**src/rtl/mem_arbiter.sv**
```systemverilog
`default_nettype none
// ============================================================================
//  Module   : mem_arbiter
//  Purpose  : Shares one single-port memory bus between the instruction-fetch
//             requester (IF) and the MEM-stage data requester. Each access is
//             a bus_req/bus_ack transaction. Completion is a one-cycle ready
//             pulse. MEM has priority over IF, bounded by a starvation limit.
//             A bus timeout aborts any access that is never acknowledged.
//  Ports    : clk, rst (synchronous, active-low)
//             IF side   : if_req, if_addr -> if_rdata, if_ready, stall_if
//             MEM side  : mem_read, mem_write, mem_addr, mem_wdata
//                         -> mem_rdata, mem_ready, stall_mem
//             Bus side  : bus_req, bus_we, bus_addr, bus_wdata
//                         <- bus_rdata, bus_ack
//             Errors    : bus_err (timeout pulse), proto_err (read+write pulse)
//  Revision : 1.0  initial release
// ============================================================================
module mem_arbiter #(
  parameter int unsigned ADDR_W         = 32,
  parameter int unsigned DATA_W         = 32,
  parameter int unsigned TIMEOUT_CYCLES = 16,
  parameter int unsigned MAX_MEM_STREAK = 4
) (
  input  logic              clk,
  input  logic              rst,
  // instruction-fetch requester
  input  logic              if_req,
  input  logic [ADDR_W-1:0] if_addr,
  output logic [DATA_W-1:0] if_rdata,
  output logic              if_ready,
  // MEM-stage data requester
  input  logic              mem_read,
  input  logic              mem_write,
  input  logic [ADDR_W-1:0] mem_addr,
  input  logic [DATA_W-1:0] mem_wdata,
  output logic [DATA_W-1:0] mem_rdata,
  output logic              mem_ready,
  // unified memory bus
  output logic              bus_req,
  output logic              bus_we,
  output logic [ADDR_W-1:0] bus_addr,
  output logic [DATA_W-1:0] bus_wdata,
  input  logic [DATA_W-1:0] bus_rdata,
  input  logic              bus_ack,
  // pipeline stalls and error pulses
  output logic              stall_if,
  output logic              stall_mem,
  output logic              bus_err,
  output logic              proto_err
);

  localparam int unsigned C_CNT_W  = $clog2(TIMEOUT_CYCLES);
  localparam int unsigned C_STRK_W = $clog2(MAX_MEM_STREAK + 1);
  localparam logic [C_CNT_W-1:0]  C_CNT_LAST = C_CNT_W'(TIMEOUT_CYCLES - 1);
  localparam logic [C_STRK_W-1:0] C_STRK_MAX = C_STRK_W'(MAX_MEM_STREAK);

  typedef enum logic [1:0] {
    ST_IDLE = 2'd0,
    ST_BUSY = 2'd1,
    ST_RESP = 2'd2
  } state_t;

  typedef enum logic {
    OWN_IF  = 1'b0,
    OWN_MEM = 1'b1
  } owner_t;

  state_t              state_q,     state_d;
  owner_t              owner_q,     owner_d;
  logic                bus_req_q,   bus_req_d;
  logic                bus_we_q,    bus_we_d;
  logic [ADDR_W-1:0]   bus_addr_q,  bus_addr_d;
  logic [DATA_W-1:0]   bus_wdata_q, bus_wdata_d;
  logic [DATA_W-1:0]   if_rdata_q,  if_rdata_d;
  logic [DATA_W-1:0]   mem_rdata_q, mem_rdata_d;
  logic                if_ready_q,  if_ready_d;
  logic                mem_ready_q, mem_ready_d;
  logic                bus_err_q,   bus_err_d;
  logic                proto_err_q, proto_err_d;
  logic [C_CNT_W-1:0]  cnt_q,       cnt_d;
  logic [C_STRK_W-1:0] streak_q,    streak_d;

  logic w_mem_any;
  logic w_grant_mem;

  assign w_mem_any   = mem_read | mem_write;
  // MEM wins unless IF has already watched MAX_MEM_STREAK MEM grants go by.
  assign w_grant_mem = w_mem_any & ~(if_req & (streak_q == C_STRK_MAX));

  always_ff @(posedge clk) begin
    if (!rst) begin
      state_q     <= ST_IDLE;
      owner_q     <= OWN_IF;
      bus_req_q   <= 1'b0;
      bus_we_q    <= 1'b0;
      bus_addr_q  <= '0;
      bus_wdata_q <= '0;
      if_rdata_q  <= '0;
      mem_rdata_q <= '0;
      if_ready_q  <= 1'b0;
      mem_ready_q <= 1'b0;
      bus_err_q   <= 1'b0;
      proto_err_q <= 1'b0;
      cnt_q       <= '0;
      streak_q    <= '0;
    end else begin
      state_q     <= state_d;
      owner_q     <= owner_d;
      bus_req_q   <= bus_req_d;
      bus_we_q    <= bus_we_d;
      bus_addr_q  <= bus_addr_d;
      bus_wdata_q <= bus_wdata_d;
      if_rdata_q  <= if_rdata_d;
      mem_rdata_q <= mem_rdata_d;
      if_ready_q  <= if_ready_d;
      mem_ready_q <= mem_ready_d;
      bus_err_q   <= bus_err_d;
      proto_err_q <= proto_err_d;
      cnt_q       <= cnt_d;
      streak_q    <= streak_d;
    end
  end

  always_comb begin
    state_d     = state_q;
    owner_d     = owner_q;
    bus_req_d   = bus_req_q;
    bus_we_d    = bus_we_q;
    bus_addr_d  = bus_addr_q;
    bus_wdata_d = bus_wdata_q;
    if_rdata_d  = if_rdata_q;
    mem_rdata_d = mem_rdata_q;
    if_ready_d  = 1'b0;
    mem_ready_d = 1'b0;
    bus_err_d   = 1'b0;
    proto_err_d = 1'b0;
    cnt_d       = cnt_q;
    streak_d    = streak_q;

    case (state_q)
      ST_IDLE: begin
        if (w_grant_mem) begin
          state_d     = ST_BUSY;
          owner_d     = OWN_MEM;
          bus_req_d   = 1'b1;
          // Read and write together is treated as a write.
          bus_we_d    = mem_write;
          bus_addr_d  = mem_addr;
          if (mem_write) begin
            bus_wdata_d = mem_wdata;
          end
          proto_err_d = mem_read & mem_write;
          cnt_d       = '0;
          if (if_req) begin
            streak_d = (streak_q == C_STRK_MAX) ? streak_q : streak_q + 1'b1;
          end else begin
            streak_d = '0;
          end
        end else if (if_req) begin
          state_d    = ST_BUSY;
          owner_d    = OWN_IF;
          bus_req_d  = 1'b1;
          bus_we_d   = 1'b0;
          bus_addr_d = if_addr;
          cnt_d      = '0;
          streak_d   = '0;
        end else begin
          streak_d = '0;
        end
      end

      ST_BUSY: begin
        cnt_d = cnt_q + 1'b1;
        // An ack in the final allowed cycle still completes normally.
        if (bus_ack) begin
          state_d   = ST_RESP;
          bus_req_d = 1'b0;
          if (!bus_we_q) begin
            if (owner_q == OWN_MEM) begin
              mem_rdata_d = bus_rdata;
            end else begin
              if_rdata_d = bus_rdata;
            end
          end
          mem_ready_d = (owner_q == OWN_MEM);
          if_ready_d  = (owner_q == OWN_IF);
        end else if (cnt_q == C_CNT_LAST) begin
          state_d   = ST_RESP;
          bus_req_d = 1'b0;
          bus_err_d = 1'b1;
          if (owner_q == OWN_MEM) begin
            mem_rdata_d = '0;
          end else begin
            if_rdata_d = '0;
          end
          mem_ready_d = (owner_q == OWN_MEM);
          if_ready_d  = (owner_q == OWN_IF);
        end
      end

      ST_RESP: begin
        // Ready is visible this cycle; the requester updates its request
        // before the next IDLE arbitration.
        state_d = ST_IDLE;
      end

      default: begin
        state_d   = ST_IDLE;
        bus_req_d = 1'b0;
      end
    endcase
  end

  assign bus_req   = bus_req_q;
  assign bus_we    = bus_we_q;
  assign bus_addr  = bus_addr_q;
  assign bus_wdata = bus_wdata_q;
  assign if_rdata  = if_rdata_q;
  assign mem_rdata = mem_rdata_q;
  assign if_ready  = if_ready_q;
  assign mem_ready = mem_ready_q;
  assign bus_err   = bus_err_q;
  assign proto_err = proto_err_q;

  assign stall_if  = if_req & ~if_ready_q;
  assign stall_mem = w_mem_any & ~mem_ready_q;

endmodule
`default_nettype wire
```
**config.mk**
```make
export PLATFORM = asap7
export DESIGN_NAME = mem_arbiter
export DESIGN_NICKNAME = d
export VERILOG_FILES = /design/src/rtl/mem_arbiter.sv
export SDC_FILE = /design/constraint.sdc
export NUM_CORES = 1
export LEC_CHECK = 0
export ABC_AREA = 1
export BUFFER_PORTS_ARGS = -buffer_cell BUFx4_ASAP7_75t_R
export CAP_MARGIN = 10
export CORE_ASPECT_RATIO = 1.5
export CORE_MARGIN = 2
export CORE_UTILIZATION = 45
export CORNER = TC
export CTS_BUF_LIST = BUFx8_ASAP7_75t_R BUFx16f_ASAP7_75t_R
export DETAILED_ROUTE_END_ITERATION = 12
export HOLD_SLACK_MARGIN = 2.0
export PLACE_DENSITY = 0.71
export SYNTH_ARGS = -nofsm -noshare
export SYNTH_HDL_FRONTEND = slang
export SYNTH_SLANG_ARGS = --single-unit
export TNS_END_PERCENT = 30
```
**constraint.sdc**
```tcl
# times in ps, capacitances in fF
create_clock -name clk -period 530 [get_ports clk]
set_input_delay 159 -clock clk [delete_from_list [all_inputs] [get_ports clk]]
set_output_delay 159 -clock clk [all_outputs]
set_load 1 [all_outputs]
```
**asap7_excerpts/config.mk**
```make
# Excerpt of asap7/config.mk
# A value set with ?= is a default, which the design's own settings replace.
export DONT_USE_CELLS          = *x1p*_ASAP7* *xp*_ASAP7*
export DONT_USE_CELLS          += SDF* ICG*
export MIN_ROUTING_LAYER       ?= M2
export MIN_CLK_ROUTING_LAYER   ?= M4
export MAX_ROUTING_LAYER       ?= M7
```
**asap7_excerpts/tech.lef**
```lef
# Excerpt of asap7/lef/asap7_tech_1x_201209.lef
LAYER M2
  TYPE ROUTING ;
  DIRECTION HORIZONTAL ;
  WIDTH 0.018 ;
  PITCH 0.045 0.036 ;
END M2
LAYER M3
  TYPE ROUTING ;
  DIRECTION VERTICAL ;
  PITCH 0.036 ;
  WIDTH 0.018 ;
END M3
LAYER M4
  TYPE ROUTING ;
  DIRECTION HORIZONTAL ;
  PITCH 0.048 ;
  WIDTH 0.024 ;
END M4
LAYER M5
  TYPE ROUTING ;
  DIRECTION VERTICAL ;
  PITCH 0.048 ;
  WIDTH 0.024 ;
END M5
LAYER M6
  TYPE ROUTING ;
  DIRECTION HORIZONTAL ;
  PITCH 0.064 ;
  WIDTH 0.032 ;
END M6
LAYER M7
  TYPE ROUTING ;
  DIRECTION VERTICAL ;
  PITCH 0.064 ;
  WIDTH 0.032 ;
  TYPE ROUTING ;
  DIRECTION VERTICAL ;
END M7
# Excerpt of asap7/lef/asap7sc7p5t_28_R_1x_220121a.lef
SITE asap7sc7p5t
  CLASS CORE ;
  SIZE 0.054 BY 0.270 ;
END asap7sc7p5t
```
**asap7_excerpts/setRC.tcl**
```tcl
# Excerpt of asap7/setRC.tcl
# kohm/um and fF/um, for estimates until the routed wires are extracted.
set_layer_rc -layer M2 -resistance 4.62311E-02 -capacitance 1.84542E-01
set_layer_rc -layer M3 -resistance 3.63251E-02 -capacitance 1.53955E-01
set_layer_rc -layer M4 -resistance 2.03083E-02 -capacitance 1.89434E-01
set_layer_rc -layer M5 -resistance 1.93005E-02 -capacitance 1.71593E-01
set_layer_rc -layer M6 -resistance 1.18619E-02 -capacitance 1.76146E-01
set_layer_rc -layer M7 -resistance 1.25311E-02 -capacitance 1.47030E-01
set_wire_rc -signal -resistance 3.23151E-02 -capacitance 1.73323E-01
set_wire_rc -clock -resistance 5.13971E-02 -capacitance 1.44549E-01
```
**asap7_excerpts/cells.lib**
```liberty
/* Excerpt of the cell library that the flow read, with its values unchanged. It holds, for a
   selection of cell families, the type with the most instances after synthesis of the first run. It
   also covers part of the worst setup path after synthesis of the first run. Delay tables are given
   for some arcs of that path. Units and nominal conditions, the same in each file, are given once.
   Everything else is left out. */
/* asap7/lib/NLDM/asap7sc7p5t_AO_RVT_TT_nldm_211120.lib.gz */
library (asap7sc7p5t_AO_RVT_TT_nldm_211120) {
  delay_model : table_lookup;
  capacitive_load_unit (1,ff);
  leakage_power_unit : "1pW";
  time_unit : "1ps";
  voltage_unit : "1V";
  input_threshold_pct_fall : 50;
  input_threshold_pct_rise : 50;
  nom_temperature : 25;
  nom_voltage : 0.7;
  output_threshold_pct_fall : 50;
  output_threshold_pct_rise : 50;
  slew_lower_threshold_pct_fall : 10;
  slew_lower_threshold_pct_rise : 10;
  slew_upper_threshold_pct_fall : 90;
  slew_upper_threshold_pct_rise : 90;
  operating_conditions (PVT_0P7V_25C) {
    process : 1;
    temperature : 25;
    voltage : 0.7;
  }
  cell (AOI21x1_ASAP7_75t_R) {
    area : 0.11664;
    leakage_power () {
      value : 126.959;
    }
    pin (Y) {
      direction : output;
      function : "(!A1 * !B) + (!A2 * !B)";
    }
    pin (A1) {
      direction : input;
      capacitance : 1.11252;
    }
    pin (A2) {
      direction : input;
      capacitance : 0.963289;
    }
    pin (B) {
      direction : input;
      capacitance : 1.13437;
    }
  }
}
/* asap7/lib/NLDM/asap7sc7p5t_INVBUF_RVT_TT_nldm_220122.lib.gz */
library (asap7sc7p5t_INVBUF_RVT_TT_nldm_211120) {
  lu_table_template (delay_template_7x7_x1) {
    variable_1 : input_net_transition;
    variable_2 : total_output_net_capacitance;
  }
  cell (BUFx2_ASAP7_75t_R) {
    area : 0.0729;
    pin (Y) {
      direction : output;
      function : "A";
      timing () {
        related_pin : "A";
        timing_sense : positive_unate;
        timing_type : combinational;
        cell_fall (delay_template_7x7_x1) {
          index_1 ("5, 10, 20, 40, 80, 160, 320");
          index_2 ("1.44, 2.88, 5.76, 11.52, 23.04, 46.08, 92.16");
          values ( \
            "18.469, 21.5177, 26.7805, 36.4587, 55.2937, 92.8053, 167.651", \
            "20.1543, 23.2247, 28.4881, 38.1668, 57.0363, 94.5265, 169.396", \
            "23.8343, 26.8191, 32.0155, 41.7962, 60.6564, 98.2173, 173.081", \
            "30.2713, 33.4216, 38.7057, 48.4234, 67.1997, 104.667, 179.54", \
            "39.1506, 42.5447, 48.1008, 57.9234, 76.8625, 114.324, 189.127", \
            "51.4428, 55.2048, 61.1634, 71.2342, 90.1515, 127.804, 202.553", \
            "67.8243, 72.1925, 78.8022, 89.4095, 108.375, 145.638, 220.33" \
          );
        }
      }
    }
    pin (A) {
      direction : input;
      capacitance : 0.534279;
    }
  }
  cell (INVx1_ASAP7_75t_R) {
    area : 0.04374;
    leakage_power () {
      value : 51.1588;
    }
    pin (Y) {
      direction : output;
      function : "!A";
    }
    pin (A) {
      direction : input;
      capacitance : 0.619928;
    }
  }
}
/* asap7/lib/NLDM/asap7sc7p5t_OA_RVT_TT_nldm_211120.lib.gz */
library (asap7sc7p5t_OA_RVT_TT_nldm_211120) {
  cell (OAI21x1_ASAP7_75t_R) {
    area : 0.11664;
    leakage_power () {
      value : 140.085;
    }
    pin (Y) {
      direction : output;
      function : "(!A1 * !A2) + (!B)";
    }
    pin (A1) {
      direction : input;
      capacitance : 1.1124;
    }
    pin (A2) {
      direction : input;
      capacitance : 0.952497;
    }
    pin (B) {
      direction : input;
      capacitance : 1.25069;
    }
  }
}
/* asap7/lib/NLDM/asap7sc7p5t_SEQ_RVT_TT_nldm_220123.lib */
library (asap7sc7p5t_SEQ_RVT_TT_nldm_220123) {
  cell (DFFHQNx1_ASAP7_75t_R) {
    area : 0.2916;
    leakage_power () {
      value : 229.737;
    }
    pin (QN) {
      direction : output;
      function : "IQN";
    }
    pin (CLK) {
      direction : input;
      capacitance : 0.474736;
    }
    pin (D) {
      direction : input;
      capacitance : 0.558822;
    }
    ff (IQN,IQNN) {
      clocked_on : "CLK";
      next_state : "!D";
    }
  }
}
/* asap7/lib/NLDM/asap7sc7p5t_SIMPLE_RVT_TT_nldm_211120.lib.gz */
library (asap7sc7p5t_SIMPLE_RVT_TT_nldm_211120) {
  lu_table_template (delay_template_7x7_x1) {
    variable_1 : input_net_transition;
    variable_2 : total_output_net_capacitance;
  }
  cell (AND2x2_ASAP7_75t_R) {
    area : 0.08748;
    pin (Y) {
      direction : output;
      function : "(A * B)";
      timing () {
        related_pin : "B";
        timing_sense : positive_unate;
        timing_type : combinational;
        cell_fall (delay_template_7x7_x1) {
          index_1 ("5, 10, 20, 40, 80, 160, 320");
          index_2 ("1.44, 2.88, 5.76, 11.52, 23.04, 46.08, 92.16");
          values ( \
            "19.0076, 22.1021, 27.4, 37.0981, 55.9564, 93.4625, 168.359", \
            "20.6979, 23.8095, 29.1045, 38.8141, 57.6798, 95.1968, 170.106", \
            "24.3725, 27.4639, 32.7735, 42.4365, 61.305, 98.8263, 173.737", \
            "30.8326, 34.0313, 39.3245, 49.0644, 67.8802, 105.382, 180.273", \
            "39.9316, 43.3393, 48.9381, 58.8166, 77.7734, 115.191, 190.062", \
            "52.7046, 56.5145, 62.5248, 72.6568, 91.5942, 129.17, 203.843", \
            "70.514, 74.9035, 81.5415, 92.181, 111.274, 148.692, 223.792" \
          );
        }
      }
    }
    pin (A) {
      direction : input;
      capacitance : 0.483326;
    }
    pin (B) {
      direction : input;
      capacitance : 0.526322;
    }
  }
  cell (OR2x2_ASAP7_75t_R) {
    area : 0.08748;
    pin (Y) {
      direction : output;
      function : "(A) + (B)";
      timing () {
        related_pin : "A";
        timing_sense : positive_unate;
        timing_type : combinational;
        cell_fall (delay_template_7x7_x1) {
          index_1 ("5, 10, 20, 40, 80, 160, 320");
          index_2 ("1.44, 2.88, 5.76, 11.52, 23.04, 46.08, 92.16");
          values ( \
            "23.2918, 26.7255, 32.4017, 42.4112, 61.4513, 99.0137, 173.956", \
            "24.6665, 28.09, 33.7801, 43.8243, 62.8844, 100.444, 175.38", \
            "27.2694, 30.695, 36.3814, 46.4346, 65.4767, 103.042, 177.969", \
            "31.9169, 35.3714, 41.1203, 51.1075, 70.1353, 107.706, 182.579", \
            "38.7276, 42.3863, 48.3044, 58.5858, 77.6791, 115.239, 190.132", \
            "48.0485, 51.9842, 58.2556, 68.774, 88.0652, 125.72, 200.74", \
            "60.8858, 65.2665, 72.0401, 82.9915, 102.564, 140.017, 214.952" \
          );
        }
      }
    }
    pin (A) {
      direction : input;
      capacitance : 0.506717;
    }
    pin (B) {
      direction : input;
      capacitance : 0.520764;
    }
  }
}
```
Use of the excerpt's cells after synthesis of the first run
Cells by type
  INVx1: number 208, area of all instances 9.098 µm²
  DFFHQNx1: number 144, area of all instances 41.990 µm²
  OAI21x1: number 120, area of all instances 13.997 µm²
  AOI21x1: number 115, area of all instances 13.414 µm²
  AND2x2: number 86, area of all instances 7.523 µm²
  BUFx2: number 25, area of all instances 1.822 µm²
  OR2x2: number 1, area of all instances 0.087 µm²
  types not in the excerpt (19): number 226, area of all instances 25.573 µm²
  total: number 925, area of all instances 113.505 µm²

Worst setup path after synthesis of the first run, arc by arc
OpenSTA, ideal clock, no wires.
Start of the path
  path kind: input-to-output
  input arrival: 159.0 ps
Arc by arc
  OR2x2: pins A to Y, edges fall to fall, slew at the input 0.0 ps, output load 0.53 fF, arc delay 19.8 ps, output arrival 178.8 ps
  BUFx2: pins A to Y, edges fall to fall, slew at the input 8.2 ps, output load 6.79 fF, arc delay 29.6 ps, output arrival 208.3 ps
  BUFx2: pins A to Y, edges fall to fall, slew at the input 27.0 ps, output load 10.54 fF, arc delay 42.4 ps, output arrival 250.8 ps
  AND2x2: pins B to Y, edges fall to fall, slew at the input 39.4 ps, output load 1.00 fF, arc delay 29.7 ps, output arrival 280.5 ps
End of the path
  arrival time: 280.5 ps
  data required time: 371.0 ps
  setup slack: 90.5 ps

==> results.toml, run 1 <==
[timing]
fin_ws_ps = 109
rsz0062_at_grt = "no"
setup_tns_ps = 0
setup_viol = 0
slew_headroom_pct = 33.8
min_period_over_period_pct = 79.5
hold_viol = 0
slew_violations = 0
timing.hold.ws_ps = 52.7
worstMarginPinSlew_ps = 212
finClkSkew_ps = 9.33
max_freq_mhz = 2370
fin_crit_ps = 421

[logic_synthesis]
synth_seq_cells = 144
syn-cell-area_sq_um = 114
synth_xor_area_share_pct = 0.283
ys.warnings.count = 1
synth_compound_area_share_pct = 25.1
syn_area_per_cell_sq_um = 0.123
synth-simple-area-share_pct = 24.6
syn-num-nets = 1059
synth_cell_types = 26
yosys.area_share.adder_pct = 0
synth_comb_area_leader = "compound AO/OA/AOI/OAI gates"
ys_seq_area_share_pct = 37.0
netlist_instances = 925

[pwr]
pwr-share-comb_pct = 23.5
intPower_mw = 0.731
power.share.clock_pct = 39.1
p_seq_share_pct = 37.4
p_sw_mw = 0.276
vdd_drop_max_v = 0.00292
swShare_pct = 27.4
p_per_area_nw_per_um2 = 6800
p_leak_nw = 141

[critical_path]
r2r_end = "if_rdata[31]"
worstSetupPathType = "input pin to output pin"
worstSetupStartpoint = "mem_write"
rrSetupSlack_ps = 204
end_kind = "output pin"
cpMostUsedCell = "BUFx4"
cp_max_fo = 3
crit_path_max_incr_delay_ps = 30
critPathSlowestCell = "OR2x2"
rr_worst_depth = 7
crit_arrival_ps = 262
crit_end = "stall_mem"
worstPathCellList = "BUFx4, OR2x2, AND2x2, BUFx4"
crit_required_ps = 371
timing.rr.start = "cnt_q[0]"
worstSetupStartpointType = "input pin"

[cts]
postCtsSetupRepairBufs = 0
htree_num_levels = 4
clock_latency_ps = 82
clockBufferDepth = 2
clkSinkCount = 144
cts_hold_buf = 0
cts_resized = 0
numCtsBuffers = 17
clk_pin_slew_ps = 12
cts_root_buf = "BUFx8"
cts_tree = "done"

[global_routing]
grt_pass1_vias = 7586
grt_pass1_wl_um = 4170
use_m4_pct = 5.02
globalRoutem2Util_pct = 15.7
busiest_layer = "M2"
use_m3_pct = 15.6
grtUsageTotal_pct = 8.39
grt_max_degree = 65
overflow = 0

[die]
die_y_um = 23.5
fp.coreArea_sq_um = 247
start_util_pct = 45.9
io-pin-count = 270
num_rows = 71
die_w_um = 17.0
dieArea_sq_um = 398

[placed_design]
dp_cells = 1297
pre_cts_ws_ps = 93.4
io_buffers = 269
gp_congestion = 0.572
dp_hpwl_um = 2130

[detailed_routing]
wl_per_cell_um = 2.03
wl_m4_um = 331
drtPass1Iterations = 3
drcViolationCount = 0
wl_m3_um = 1200
wl_um = 2690
vias = 7789
m2_length_um = 905
routed_via_density = 5.87
drtIter0Drc = 105
ant_nets = 0

[final_layout]
fillers = 1335
final_cell_mix = "BUFx4, INVx1, DFFHQNx1"
nets = 1308
layout_commonest_cell = "BUFx4"
area_growth_pct = 30.5
fin_cells = 1328
layout-drive-gt1-share_pct = 40.0
antennaDiodeCount = 0

[min_path]
hp-class = "register to register"
hold_depth = 1

[status]
status = "complete, no violations"

[flow_run]
cap_violations = 0
==> cells in the mapped netlist (all sizes together) <==
library cell,instances,area (sq um)
OA211,1,0.117
OR2,1,0.0875
OAI21,120,14.0
AO21,6,0.525
INV,212,9.35
OA21,4,0.408
XNOR2,2,0.321
OR3,2,0.175
NAND2,57,5.28
AND2,95,8.84
NOR2,92,10.8
BUF,55,5.48
AOI21,115,13.4
NOR3,1,0.160
NAND3,13,2.08
DFFHQN,144,42.0
AND3,5,0.437
==> critical path: cells and delay by family <==
| kind | cells | cell delay [ps] |
|---|---|---|
| buf+inv | 2 | 50 |
| simple gates | 2 | 52 |
==> cells by family after synthesis <==
logic type,count (synthesis)
buf+inv,267
compound gates,246
simple gates,266
xor+xnor,2
flops,144
==> worst min path at each step <==
stage,endpoint,startpoint
6_report,bus_wdata[31],bus_wdata[31]
5_1_grt,bus_wdata[22],bus_wdata[22]
4_1_cts,bus_wdata[9],bus_wdata[9]
3_5_place_dp,bus_wdata[9],bus_wdata[9]
3_3_place_gp,bus_wdata[11],bus_wdata[11]
2_1_floorplan,bus_wdata[0],bus_wdata[0]
==> stage by stage <==
stage / cell area [sq um] / utilization [%] / total power, mW
after detailed placement: 141 / 57.1 / 0.625
after global routing: 148 / 59.9 / 1.04
after global placement: 141 / 57.1 / 0.624
after CTS: 148 / 59.9 / 1.02
final: 148 / 59.9 / 1.01
after floorplan: 114 / - / 0.547
==> registers in the layout (all words and copies together), names as in the netlist, 2 cells and up <==
register / cells
bus_wdata: 32
mem_rdata: 32
state_q: 2
cnt_q: 4
if_rdata: 32
streak_q: 3
bus_addr: 32
==> area by class of cell <==
class,count,area (sq um),share of cell area (%)
Sequential cell,144,42.0,28.3
Timing Repair Buffer,285,29.1,19.7
Multi-Input combinational cell,514,56.7,38.3
Tap cell,142,4.14,2.80
Clock inverter,8,0.452,0.305
Clock buffer,23,6.36,4.29
Inverter,212,9.36,6.32
==> routing by layer <==
layer | vias up | part of all wire (%)
M6 | 0 | 0
M4 | 158 | 12
M3 | 408 | 44
M1 | 3284 | -
M7 | - | 0
M2 | 3939 | 34
M5 | 0 | 9.7
==> power by group through the flow <==
| stage | combinational [mW] | clock (mW) | sequential [mW] |
|---|---|---|---|
| 5_1_grt | 0.250 | 0.411 | 0.378 |
| 4_1_cts | 0.240 | 0.399 | 0.377 |
| 2_1_floorplan | 0.164 | 0 | 0.383 |
| 3_5_place_dp | 0.240 | 0 | 0.385 |
| 3_3_place_gp | 0.239 | 0 | 0.385 |
| 6_report | 0.237 | 0.394 | 0.376 |
Note: power is estimated with default switching activity, not from simulation.
==> inputs of run 2 (changes only) <==
clock period = 440 ps   (was 530 ps; I/O delays follow)
==> run 2 against run 1 <==
Effect of this change: power increased by 24%; flip-flop and latch count unchanged; critical endpoint unchanged; die area unchanged; register-to-register slack got worse by 59 ps; count of clock-buffer cells in the layout decreased by 2; core utilization increased by 0.46 points; sequential power increased by 20%; clock skew decreased by 2.6 ps.
==> results.toml, run 2 (synthesis results as in run 1) <==
[cts]
clockBufferDepth = 2
cts_root_buf = "BUFx8"
clock_latency_ps = 79
postCtsSetupRepairBufs = 0
clkSinkCount = 144
numCtsBuffers = 17
cts_tree = "done"
cts_hold_buf = 0
cts_resized = 0
htree_num_levels = 4
clk_pin_slew_ps = 13

[pwr]
p_leak_nw = 143
vdd_drop_max_v = 0.00320
p_per_area_nw_per_um2 = 8380
power_mw = 1.25

[detailed_routing]
ant_nets = 0
drcViolationCount = 0
wl_per_cell_um = 2.02
wl_m4_um = 314
drtPass1Iterations = 4
drtIter0Drc = 81
vias = 7766
wl_m3_um = 1200
wl_um = 2690
routed_via_density = 5.83
m2_length_um = 912

[timing]
max_freq_mhz = 2710
fin_crit_ps = 369
hold_viol = 0
slew_headroom_pct = 37.0
setup_tns_ps = 0
rsz0062_at_grt = "no"
slew_violations = 0
worstMarginPinSlew_ps = 202
finClkSkew_ps = 6.76
min_period_over_period_pct = 83.9
setup_viol = 0

[flow_run]
cap_violations = 0

[critical_path]
worstPathCellList = "BUFx4, OR2x2, AND2x2, BUFx4"
worstSetupStartpoint = "mem_write"
rr_worst_depth = 6
timing.rr.start = "state_q[1]"
crit_required_ps = 308
rrSetupSlack_ps = 145
crit_arrival_ps = 237
critPathSlowestCell = "OR2x2"
worstSetupStartpointType = "input pin"
crit_path_max_incr_delay_ps = 31
worstSetupPathType = "input pin to output pin"
crit_end = "stall_mem"
cp_max_fo = 4
end_kind = "output pin"
cpMostUsedCell = "BUFx4"
r2r_end = "mem_rdata[27]"

[final_layout]
fin_cells = 1332
final_cell_mix = "BUFx4, INVx1, DFFHQNx1"
layout_commonest_cell = "BUFx4"
layout-drive-gt1-share_pct = 40.4
nets = 1311
fillers = 1340
fin_util_pct = 60.3
antennaDiodeCount = 0
multi_input_area_sq_um = 56.7
ff_latch_area_sq_um = 42.0
area_growth_pct = 31.5

[global_routing]
grt_max_degree = 54
grt_pass1_vias = 7671
overflow = 0
grt_pass1_wl_um = 4210
grtUsageTotal_pct = 8.43

[die]
start_util_pct = 45.9
num_rows = 71
io-pin-count = 270
fp.coreArea_sq_um = 247
die_w_um = 17.0
dieArea_sq_um = 398
die_y_um = 23.5

[placed_design]
io_buffers = 269
dp_cells = 1300
gp_congestion = 0.574
dp_hpwl_um = 2140

[status]
status = "complete, no violations"

[min_path]
hp-class = "register to register"
run 2: cell types whose count changed in the layout (fill, tap and decap cells not counted), sizes merged:
| cell | before | now |
|---|---|---|
| INV | 220 | 223 |
| BUF | 308 | 309 |
run 2: worst max-delay path, delay by kind of cell:
kind	cells	cell delay [ps]
AND/OR/NAND/NOR	2	54
buffers and inverters	2	50
run 2: worst min path at each step:
stage                        startpoint            end  slack, ps  cells past startpoint
final                      bus_wdata[9]   bus_wdata[9]         53                      1
after floorplan            bus_wdata[0]   bus_wdata[0]         51                      1
after global placement     bus_wdata[5]   bus_wdata[5]         53                      1
after CTS                 bus_wdata[20]  bus_wdata[20]         53                      1
after global routing       bus_wdata[7]   bus_wdata[7]         55                      1
after detailed placement  bus_wdata[20]  bus_wdata[20]         53                      1
run 2: routing by layer:
metal	global-route usage, %	up-vias	part of all wire, %
M6	0	0	0
M3	15.8	392	45
M1	-	3291	-
M7	0	-	0
M5	5.32	0	9.7
M4	4.87	165	12
M2	15.7	3918	34
run 2: through the flow:
| step | hold WS [ps] | worst slack (ps) | cell area (sq um) |
|---|---|---|---|
| CTS | 53.1 | 70.3 | 149 |
| global route | 54.7 | 68.3 | 149 |
| detailed placement | 53.0 | 67.8 | 142 |
| finish | 52.6 | 70.7 | 149 |
| global placement | 52.6 | 69.8 | 142 |
| floorplan | 51.4 | 54.5 | 114 |
run 2: final cells by class:
| cell class | instances | share of cell area (%) |
|---|---|---|
| clock inverter | 11 | 0.537 |
| clock buffer | 21 | 4.41 |
| inverter | 212 | 6.27 |
| sequential | 144 | 28.1 |
| multi-input combinational | 514 | 38.0 |
| tap | 142 | 2.77 |
| timing repair buffer | 288 | 19.9 |
run 2: power by group:
part           switching, mW  internal [mW]  leakage, nW
logic                  0.147          0.140          100
registers             0.0171          0.436         32.1
clock network          0.183          0.327         11.3
==> inputs of run 3 (changes only) <==
PLACE_DENSITY = 0.74   (was 0.71)
clock period = 310 ps   (was 440 ps; I/O delays follow)
==> run 3 against run 2 <==
Effect of this change: combinational power rose by 44%; clock power increased by 26%; first-iteration DRC count rose by 41%; non-clock buffer count grew 9; sequential share of layout area about the same; routed wire length is 1.1% lower.
==> results.toml, run 3 (synthesis results as in run 1) <==
[status]
status = "complete, no violations"

[die]
fp.coreArea_sq_um = 247
start_util_pct = 45.9
dieArea_sq_um = 398
die_y_um = 23.5
io-pin-count = 270
num_rows = 71
die_w_um = 17.0

[placed_design]
io_buffers = 269
pre_cts_ws_ps = 14.6
gp_congestion = 0.561
dp_hpwl_um = 2160

[timing]
slew_headroom_pct = 57.9
finClkSkew_ps = 5.94
slew_violations = 0
timing.hold.ws_ps = 44.2
rsz0062_at_grt = "no"
fin_crit_ps = 292
fin_ws_ps = 18.1
min_period_over_period_pct = 94.2
max_freq_mhz = 3430
hold_viol = 0
setup_viol = 0
worstMarginPinSlew_ps = 135
setup_tns_ps = 0

[flow_run]
cap_violations = 0

[detailed_routing]
wl_um = 2660
drtIter0Drc = 114
routed_via_density = 5.86
vias = 7849
drtPass1Iterations = 4
wl_per_cell_um = 1.98
drcViolationCount = 0
ant_nets = 0

[critical_path]
cpMostUsedCell = "BUFx4"
rr_worst_depth = 7
end_kind = "output pin"
critPathSlowestCell = "OR2x2"
crit_required_ps = 217
worstSetupStartpoint = "mem_read"
crit_end = "stall_mem"
crit_arrival_ps = 199
timing.rr.start = "state_q[0]"
worstPathCellList = "BUFx4, OR2x2, AND2x2, BUFx4"
cp_max_fo = 4
worstSetupStartpointType = "input pin"
rrSetupSlack_ps = 48
worstSetupPathType = "input pin to output pin"
crit_path_max_incr_delay_ps = 31
worstPathBufferInverterCount = 2
crit_cells = 4
r2r_end = "if_rdata[7]"
cp_top_family = "simple AND/OR/NAND/NOR gates"

[final_layout]
area_growth_pct = 31.7
nets = 1320
antennaDiodeCount = 0
ff_latch_area_sq_um = 42.0
final_cell_mix = "BUFx4, INVx1, DFFHQNx1"
multi_input_area_sq_um = 56.7
layout-drive-gt1-share_pct = 40.5
fillers = 1334
layout_commonest_cell = "BUFx4"

[pwr]
vdd_drop_max_v = 0.00478
p_leak_nw = 144
power_mw = 1.70
p_per_area_nw_per_um2 = 11300

[cts]
numCtsBuffers = 17
cts_resized = 0
htree_num_levels = 4
postCtsSetupRepairBufs = 0
cts_tree = "done"
cts_root_buf = "BUFx8"
clkSinkCount = 144
clk_pin_slew_ps = 12
clockBufferDepth = 2
cts_hold_buf = 0
clock_latency_ps = 78

[min_path]
hp-class = "input pin to register"

[global_routing]
overflow = 0
grt_pass1_vias = 7711
grtUsageTotal_pct = 8.29
grt_pass1_wl_um = 4130
grt_max_degree = 41
## run 3: layout make-up
cell class / count / share of cell area, %
flip-flops and latches: 144 / 28.1
inverters: 212 / 6.26
well taps: 142 / 2.77
repair buffers: 297 / 20.7
clock inverters: 11 / 0.400
clock buffers: 20 / 3.90
multi-input cells: 514 / 37.9
## run 3: per-layer routing
| layer | up-vias | GRT usage [%] | wire length [um] |
|---|---|---|---|
| M1 | 3308 | - | - |
| M2 | 3952 | 15.5 | 893 |
| M6 | 0 | 0 | 0 |
| M3 | 421 | 15.5 | 1190 |
| M7 | - | 0 | 0 |
| M4 | 168 | 4.82 | 319 |
| M5 | 0 | 5.13 | 257 |
## run 3: how the worst min path moves through the flow
stage	startpoint	end	slack (ps)	cells after the start
after floorplan	bus_wdata[0]	bus_wdata[0]	51	1
after global placement	bus_wdata[12]	bus_wdata[12]	53	1
after detailed placement	bus_wdata[16]	bus_wdata[16]	53	1
after CTS	mem_wdata[9]	bus_wdata[9]	42	3
after global routing	mem_read	proto_err	39	2
final	mem_wdata[9]	bus_wdata[9]	44	3
## run 3: power breakdown
group          leakage [nW]  switching [mW]  internal [mW]  total (mW)
combinational           102           0.211          0.203       0.414
clock                  9.63           0.237          0.403       0.639
sequential             32.1          0.0238          0.620       0.644
## run 3: through the flow
step / instances / instance area, sq um / utilization [%]
after floorplan: 925 / 114 / -
after global placement: 1309 / 143 / 57.8
after detailed placement: 1309 / 143 / 57.8
after CTS: 1340 / 150 / 60.4
after global routing: 1340 / 150 / 60.4
final: 1340 / 150 / 60.4
## run 3: tightest hold or removal path: stages
cell	delay (ps)
BUFx4	22
OAI21x1	12
AOI21x1	8
